## src/rtl/adder_pkg.sv

```systemverilog
// Shared word type, arithmetic constants and the signed-overflow rule for the adder core.
// Pure declarations: no latency, no flow control.
package adder_pkg;

    localparam int WIDTH_DEFAULT = 16;

    typedef logic signed [WIDTH_DEFAULT-1:0] word_t;

    localparam word_t WORD_MAX = 16'sd32767;
    localparam word_t WORD_MIN = -16'sd32768;
    localparam word_t WORD_ONE = 16'sd1;

    // Overflow only when both operands share a sign and the result sign flips.
    function automatic logic add_ovf(input logic a_msb, input logic b_msb, input logic s_msb);
        return (a_msb == b_msb) && (s_msb != a_msb);
    endfunction

endpackage

```

## src/rtl/adder16_unit_if.sv

```systemverilog
// Operand/result bundle of the adder core; master drives operands, slave returns results.
// Latency set by the attached core; no backpressure (in_valid is a capture strobe).
interface adder16_unit_if #(
    parameter int WIDTH = 16
);
    logic [WIDTH-1:0] a;
    logic [WIDTH-1:0] b;
    logic             in_valid;
    logic [WIDTH-1:0] sum;
    logic [WIDTH-1:0] inc;
    logic             carry_out;
    logic             overflow;
    logic [WIDTH-1:0] sum_q;
    logic             carry_q;
    logic             overflow_q;
    logic             out_valid;

    modport master (
        output a, b, in_valid,
        input  sum, inc, carry_out, overflow, sum_q, carry_q, overflow_q, out_valid
    );

    modport slave (
        input  a, b, in_valid,
        output sum, inc, carry_out, overflow, sum_q, carry_q, overflow_q, out_valid
    );
endinterface

```

## src/rtl/adder16_unit_ripple_add.sv

```systemverilog
// Bit cells (half/full adder) and the ripple-carry chain built from them.
// Purely combinational, zero latency, no flow control.
module ha_cell (
    input  logic i_a,
    input  logic i_b,
    output logic o_sum,
    output logic o_carry
);
    assign o_sum   = i_a ^ i_b;
    assign o_carry = i_a & i_b;
endmodule

module fa_cell (
    input  logic i_a,
    input  logic i_b,
    input  logic i_c,
    output logic o_sum,
    output logic o_carry
);
    logic w_s1;
    logic w_c1;
    logic w_c2;

    ha_cell u_ha_ab (
        .i_a     (i_a),
        .i_b     (i_b),
        .o_sum   (w_s1),
        .o_carry (w_c1)
    );

    ha_cell u_ha_sc (
        .i_a     (w_s1),
        .i_b     (i_c),
        .o_sum   (o_sum),
        .o_carry (w_c2)
    );

    assign o_carry = w_c1 | w_c2;
endmodule

module ripple_add #(
    parameter int WIDTH = 16
) (
    input  logic [WIDTH-1:0] i_a,
    input  logic [WIDTH-1:0] i_b,
    output logic [WIDTH-1:0] o_sum,
    output logic             o_carry
);
    logic [WIDTH-1:0] w_c;

    // Bit 0 has no carry-in, so a half adder is enough there.
    ha_cell u_bit0 (
        .i_a     (i_a[0]),
        .i_b     (i_b[0]),
        .o_sum   (o_sum[0]),
        .o_carry (w_c[0])
    );

    for (genvar i = 1; i < WIDTH; i++) begin : g_bit
        fa_cell u_fa (
            .i_a     (i_a[i]),
            .i_b     (i_b[i]),
            .i_c     (w_c[i-1]),
            .o_sum   (o_sum[i]),
            .o_carry (w_c[i])
        );
    end

    assign o_carry = w_c[WIDTH-1];
endmodule

```

## src/rtl/adder16_unit.sv

```systemverilog
// Adder core: standalone bit cells, comb a+b and a+1 ripple chains, one-cycle result register.
// Comb outputs zero latency, sum_q one cycle after in_valid; no backpressure.
module adder16_unit
    import adder_pkg::*;
#(
    parameter int WIDTH = WIDTH_DEFAULT
) (
    input  logic clk,
    input  logic rst_n,
    input  logic ha_a,
    input  logic ha_b,
    output logic ha_sum,
    output logic ha_carry,
    input  logic fa_a,
    input  logic fa_b,
    input  logic fa_c,
    output logic fa_sum,
    output logic fa_carry,
    adder16_unit_if.slave bus
);
    localparam logic [WIDTH-1:0] ONE = WIDTH'(WORD_ONE);

    logic [WIDTH-1:0] w_sum;
    logic             w_carry;
    logic             w_ovf;
    logic             w_inc_carry_unused;

    logic [WIDTH-1:0] r_sum_q;
    logic             r_carry_q;
    logic             r_overflow_q;
    logic             r_out_valid;

    ha_cell u_ha (
        .i_a     (ha_a),
        .i_b     (ha_b),
        .o_sum   (ha_sum),
        .o_carry (ha_carry)
    );

    fa_cell u_fa (
        .i_a     (fa_a),
        .i_b     (fa_b),
        .i_c     (fa_c),
        .o_sum   (fa_sum),
        .o_carry (fa_carry)
    );

    ripple_add #(.WIDTH(WIDTH)) u_add (
        .i_a     (bus.a),
        .i_b     (bus.b),
        .o_sum   (w_sum),
        .o_carry (w_carry)
    );

    // Increment carry has no consumer; a+1 wraps silently.
    ripple_add #(.WIDTH(WIDTH)) u_inc (
        .i_a     (bus.a),
        .i_b     (ONE),
        .o_sum   (bus.inc),
        .o_carry (w_inc_carry_unused)
    );

    assign w_ovf = add_ovf(bus.a[WIDTH-1], bus.b[WIDTH-1], w_sum[WIDTH-1]);

    always_ff @(posedge clk) begin
        if (!rst_n) begin
            r_sum_q      <= '0;
            r_carry_q    <= 1'b0;
            r_overflow_q <= 1'b0;
            r_out_valid  <= 1'b0;
        end else begin
            r_out_valid <= bus.in_valid;
            if (bus.in_valid) begin
                r_sum_q      <= w_sum;
                r_carry_q    <= w_carry;
                r_overflow_q <= w_ovf;
            end
        end
    end

    assign bus.sum        = w_sum;
    assign bus.carry_out  = w_carry;
    assign bus.overflow   = w_ovf;
    assign bus.sum_q      = r_sum_q;
    assign bus.carry_q    = r_carry_q;
    assign bus.overflow_q = r_overflow_q;
    assign bus.out_valid  = r_out_valid;
endmodule

```

## src/flat_wrapper.sv

```systemverilog
// flat-port wrapper written by rule: the top's interface ports become plain ports
module adder16_unit_flat import adder_pkg::*;
#(
    parameter int WIDTH = WIDTH_DEFAULT
)
  (clk, rst_n, ha_a, ha_b, ha_sum, ha_carry, fa_a, fa_b, fa_c, fa_sum, fa_carry, bus_a, bus_b, bus_in_valid, bus_sum, bus_inc, bus_carry_out, bus_overflow, bus_sum_q, bus_carry_q, bus_overflow_q, bus_out_valid);
  adder16_unit_if #(.WIDTH(WIDTH)) bus_i ();
  input  logic clk;
  input  logic rst_n;
  input  logic ha_a;
  input  logic ha_b;
  output logic ha_sum;
  output logic ha_carry;
  input  logic fa_a;
  input  logic fa_b;
  input  logic fa_c;
  output logic fa_sum;
  output logic fa_carry;
  input wire logic [$bits(bus_i.a)-1:0] bus_a;
  input wire logic [$bits(bus_i.b)-1:0] bus_b;
  input wire logic [$bits(bus_i.in_valid)-1:0] bus_in_valid;
  output wire logic [$bits(bus_i.sum)-1:0] bus_sum;
  output wire logic [$bits(bus_i.inc)-1:0] bus_inc;
  output wire logic [$bits(bus_i.carry_out)-1:0] bus_carry_out;
  output wire logic [$bits(bus_i.overflow)-1:0] bus_overflow;
  output wire logic [$bits(bus_i.sum_q)-1:0] bus_sum_q;
  output wire logic [$bits(bus_i.carry_q)-1:0] bus_carry_q;
  output wire logic [$bits(bus_i.overflow_q)-1:0] bus_overflow_q;
  output wire logic [$bits(bus_i.out_valid)-1:0] bus_out_valid;
  assign bus_i.a = bus_a;
  assign bus_i.b = bus_b;
  assign bus_i.in_valid = bus_in_valid;
  assign bus_sum = bus_i.sum;
  assign bus_inc = bus_i.inc;
  assign bus_carry_out = bus_i.carry_out;
  assign bus_overflow = bus_i.overflow;
  assign bus_sum_q = bus_i.sum_q;
  assign bus_carry_q = bus_i.carry_q;
  assign bus_overflow_q = bus_i.overflow_q;
  assign bus_out_valid = bus_i.out_valid;
  adder16_unit #(.WIDTH(WIDTH)) u_core (.clk(clk), .rst_n(rst_n), .ha_a(ha_a), .ha_b(ha_b), .ha_sum(ha_sum), .ha_carry(ha_carry), .fa_a(fa_a), .fa_b(fa_b), .fa_c(fa_c), .fa_sum(fa_sum), .fa_carry(fa_carry), .bus(bus_i));
endmodule
```

## config.mk

```make
export PLATFORM = asap7
export DESIGN_NAME = adder16_unit_flat
export DESIGN_NICKNAME = d
export VERILOG_FILES = /design/src/rtl/adder_pkg.sv /design/src/rtl/adder16_unit_if.sv /design/src/rtl/adder16_unit_ripple_add.sv /design/src/rtl/adder16_unit.sv /design/src/flat_wrapper.sv
export SDC_FILE = /design/constraint.sdc
export NUM_CORES = 1
export LEC_CHECK = 0
export BUFFER_PORTS_ARGS = -buffer_cell BUFx2_ASAP7_75t_R
export CORE_ASPECT_RATIO = 1.4
export CORE_UTILIZATION = 42
export CORNER = TC
export DETAILED_ROUTE_END_ITERATION = 8
export HOLD_SLACK_MARGIN = 3.0
export PLACE_DENSITY = 0.88
export SLEW_MARGIN = 5
export SYNTH_ARGS = -nofsm -noshare
export SYNTH_HDL_FRONTEND = slang
export SYNTH_SLANG_ARGS = --single-unit
```

## constraint.sdc

```tcl
# times in ps, capacitances in fF
create_clock -name clk -period 690 [get_ports clk]
set_input_delay 34.5 -clock clk [delete_from_list [all_inputs] [get_ports clk]]
set_output_delay 34.5 -clock clk [all_outputs]
set_load 10 [all_outputs]
```

==> summary.md <==
| Metric | Value |
|---|---|
| Run status | finished with violations |
| Failing checks | negative setup slack |
| Maximum vdd drop | 0.8061 mV |
| Vias/cell | ~5 |
| Hold Vio Cnt, Final | 0 |
| Syn nets | roughly 260 |
| Core area | between 50 and 60 sq um |
| # IOs | 97 |
| Post-synthesis cell count | 202 |
| Yosys reg bits | 19 |
| Largest net degree at the start of global routing | 36 |
| Fin Hold WS | 31.95 ps |
| CTS Buffer Depth | 2 |
| Pins Over Slew Limit | 0 |
| Leak | 23.39 nW |
| DP Area | slightly below 30 sq um |
| Mapped Area | 22.70 sq um |
| Wire per inst | 1.479 um |
| Clock Sinks | 19 |
| Share of cells above drive strength 1 | 56.52% |
| CTS root buffer | BUFx2 |
| Final wirelength | 500 um |
| Skew final | 0 ps |
| Worst EP required | ~660 ps |
| Seq/Total Area, Yosys | roughly a quarter |
| Initial DRC count | 35 |
| Seq pwr share | about a quarter |
| Top Layer Used | M5 |
| Final instance area | 30.72 sq um |
| Number of port buffers | 96 |
| Number of global-route vias before repair | 1813 |
| Slew HR | a little under three fifths |
| Clock network fraction of design power | 10.8% |
| Crit end category | output pin |
| Worst-Skew Late Latency | 45 ps |
| Total GRT Usage | 7.195% |
| Psw | around 75 uW |
| Startpoint types | input port |
| # rows | 31 |
| M2 wire length | 142 um |
| Crit path max fanout | 2 |
| Critical path arrival | 748 ps |
| Tmin final | just under 800 ps |
| Starting Density | 44.06% |
| Die height | 10.70 um |
| Final nets | between 300 and 400 |
| CP Class | input port to output pin |
| Min-Delay Path Class | input port to flip-flop |
| Final worst-path setup slack | -92.01 ps |
| Unrepaired setup endpoints after global routing | true |
| Int Pwr | 72.08 uW |
| Slew @ Worst Pin | 141.1 ps |
| Final core utilization | 59.62% |
| Final ANT Viol Nets | 0 |
| Max cap viols | 0 |
| Library cells used by synthesis | 18 |
| CTS tree | built |
| FF-to-FF setup slack | 572 ps |
| Final setup fails | 8 |
| Total grt overflow | 0 |
| Die X | approximately 8.2 um |
| DP Worst Slack | -106.9 ps |
| # diodes | 0 |
| RD Place Congestion | 0.5275 |
| Drt drc | 0 |
| Final worst path period share | 113.3% |
| M3 WL | 247 um |
| # H-tree levels | 1 |
| Logic pwr share | 64.1% |
| Pwr/cell area | approximately 4800 nW/um^2 |
| CP max-delay cell | FAx1 |
| Slowest Stage Delay on Critical Path | approximately 56 ps |
| Synth Area per Inst | 0.1124 sq um |
| TritonRoute pass-1 iters | 2 |
| Clock transition at the registers of the reported paths | 32 ps |
| Post-CTS Hold Fix Bufs | 0 |
| Yosys warning total | 1 |
| Fmax | between 1000 and 1500 MHz |
| DP HPWL | 431.5 um |
| M4 WL | approximately 52 um |
| Global-route wire length before repair | 794 um |
| CTS Buf Count | 3 |
| Vias | 1731 |
| Sw frac | 50.97% |
| Die Footprint | between 80 and 90 sq um |
| Layout area overhead | 35.32% |
==> sequential cells by signal, indices dropped and copies added (netlist names) <==
| signal | cells |
|---|---|
| u_core.bus.carry_q | 1 |
| u_core.bus.overflow_q | 1 |
| u_core.bus.out_valid | 1 |
| u_core.bus.sum_q | 16 |
==> layout make-up <==
type	instances	area (sq um)
Tap cell	62	1.808
Timing Repair Buffer	108	8.690
Multi-Input combinational cell	91	12.03
Sequential cell	19	5.540
Inverter	54	2.362
Fill cell	294	20.81
Clock buffer	4	0.2916
==> cells in the final DEF, fill, tap and decap left out <==
cell / count
BUFx12f: 1
INVx1: 54
AO21x2: 1
AND3x1: 8
BUFx2: 92
XNOR2x2: 4
AND2x2: 2
NOR2x1: 1
AND5x2: 1
AND4x2: 4
FAx1: 16
XOR2x1: 1
BUFx6f: 6
BUFx3: 13
NAND2x1: 20
OA211x2: 17
AND2x4: 1
XOR2x2: 12
AND5x1: 1
OA21x2: 2
DFFHQNx1: 19
==> power groups by stage <==
stage	clock network, mW	logic [mW]	registers (mW)
2_1_floorplan	0	0.0750	0.0382
3_3_place_gp	0	0.0905	0.0383
3_5_place_dp	0	0.0912	0.0383
4_1_cts	0.0162	0.0946	0.0370
5_1_grt	0.0171	0.0973	0.0370
6_report	0.0159	0.0942	0.0369
==> per-stage QoR <==
stage,power (mW),instances,setup TNS [ps]
final,0.1470,338,-329.5
after global routing,0.1514,338,-735.6
after CTS,0.1478,338,-341.5
after detailed placement,0.1295,333,-628.7
after global placement,0.1288,333,-521.5
after floorplan,0.1133,202,-255.6
==> repair_timing <==
action                                  in CTS  in global routing
endpoints found under the setup margin       8                 11
setup buffers                                4                  3
gates resized for setup                     22                  1
endpoints found under the hold margin        0                  0
cloned                                       0                  0
pin swaps                                    3                  4
==> cells in the mapped netlist <==
master / number / area share, %
FAx1: 16 / 14
INVx1: 54 / 10
XOR2x1: 1 / 0.77
AND5x1: 1 / 0.51
XNOR2x2: 4 / 2.8
OA211x2: 17 / 8.7
AND2x2: 3 / 1.2
AND4x2: 4 / 2.1
XOR2x2: 12 / 8.5
AND3x1: 8 / 3.1
OA21x2: 2 / 0.90
NOR2x1: 1 / 0.39
AND5x2: 1 / 1.3
DFFHQNx1: 19 / 24
AO21x1: 1 / 0.39
NAND2x1: 20 / 7.7
BUFx2: 37 / 12
BUFx6f: 1 / 0.64
==> path summary, 6_finish.rpt <==
check,cells after the start,startpoint,end
worst min register to register,2,u_core.bus.sum_q[6]$_SDFFE_PN0P_,u_core.bus.sum_q[6]$_SDFFE_PN0P_
worst min-delay path,2,rst_n,u_core.bus.out_valid$_SDFF_PN0_
worst max-delay path,33,bus_a[0],bus_sum[15]
worst max register to register,3,u_core.bus.overflow_q$_SDFFE_PN0P_,u_core.bus.overflow_q$_SDFFE_PN0P_
==> worst max-delay path: cells and delay by family <==
kind | cells | cell delay [ps]
buffers and inverters | 17 | 308
adders and majority gates | 15 | 383
and+or+nand+nor | 1 | 18
==> metal layers <==
layer	up-vias	GRT usage, %
M7	-	0
M6	0	0
M5	0	4.851
M4	61	3.177
M3	116	15.18
M2	866	12.16
M1	688	-
==> cell families after synthesis <==
| kind of cell | after synthesis | share of synthesized area (%) |
|---|---|---|
| buffers and inverters | 92 | 22.93 |
| and+or+nand+nor | 38 | 16.18 |
| AOI/OAI and AO/OA | 20 | 10.02 |
| DFF | 19 | 24.41 |
| xor gates and xnor gates | 17 | 12.07 |
| adders and majority gates | 16 | 14.39 |
(Power assumes the default switching activity.)
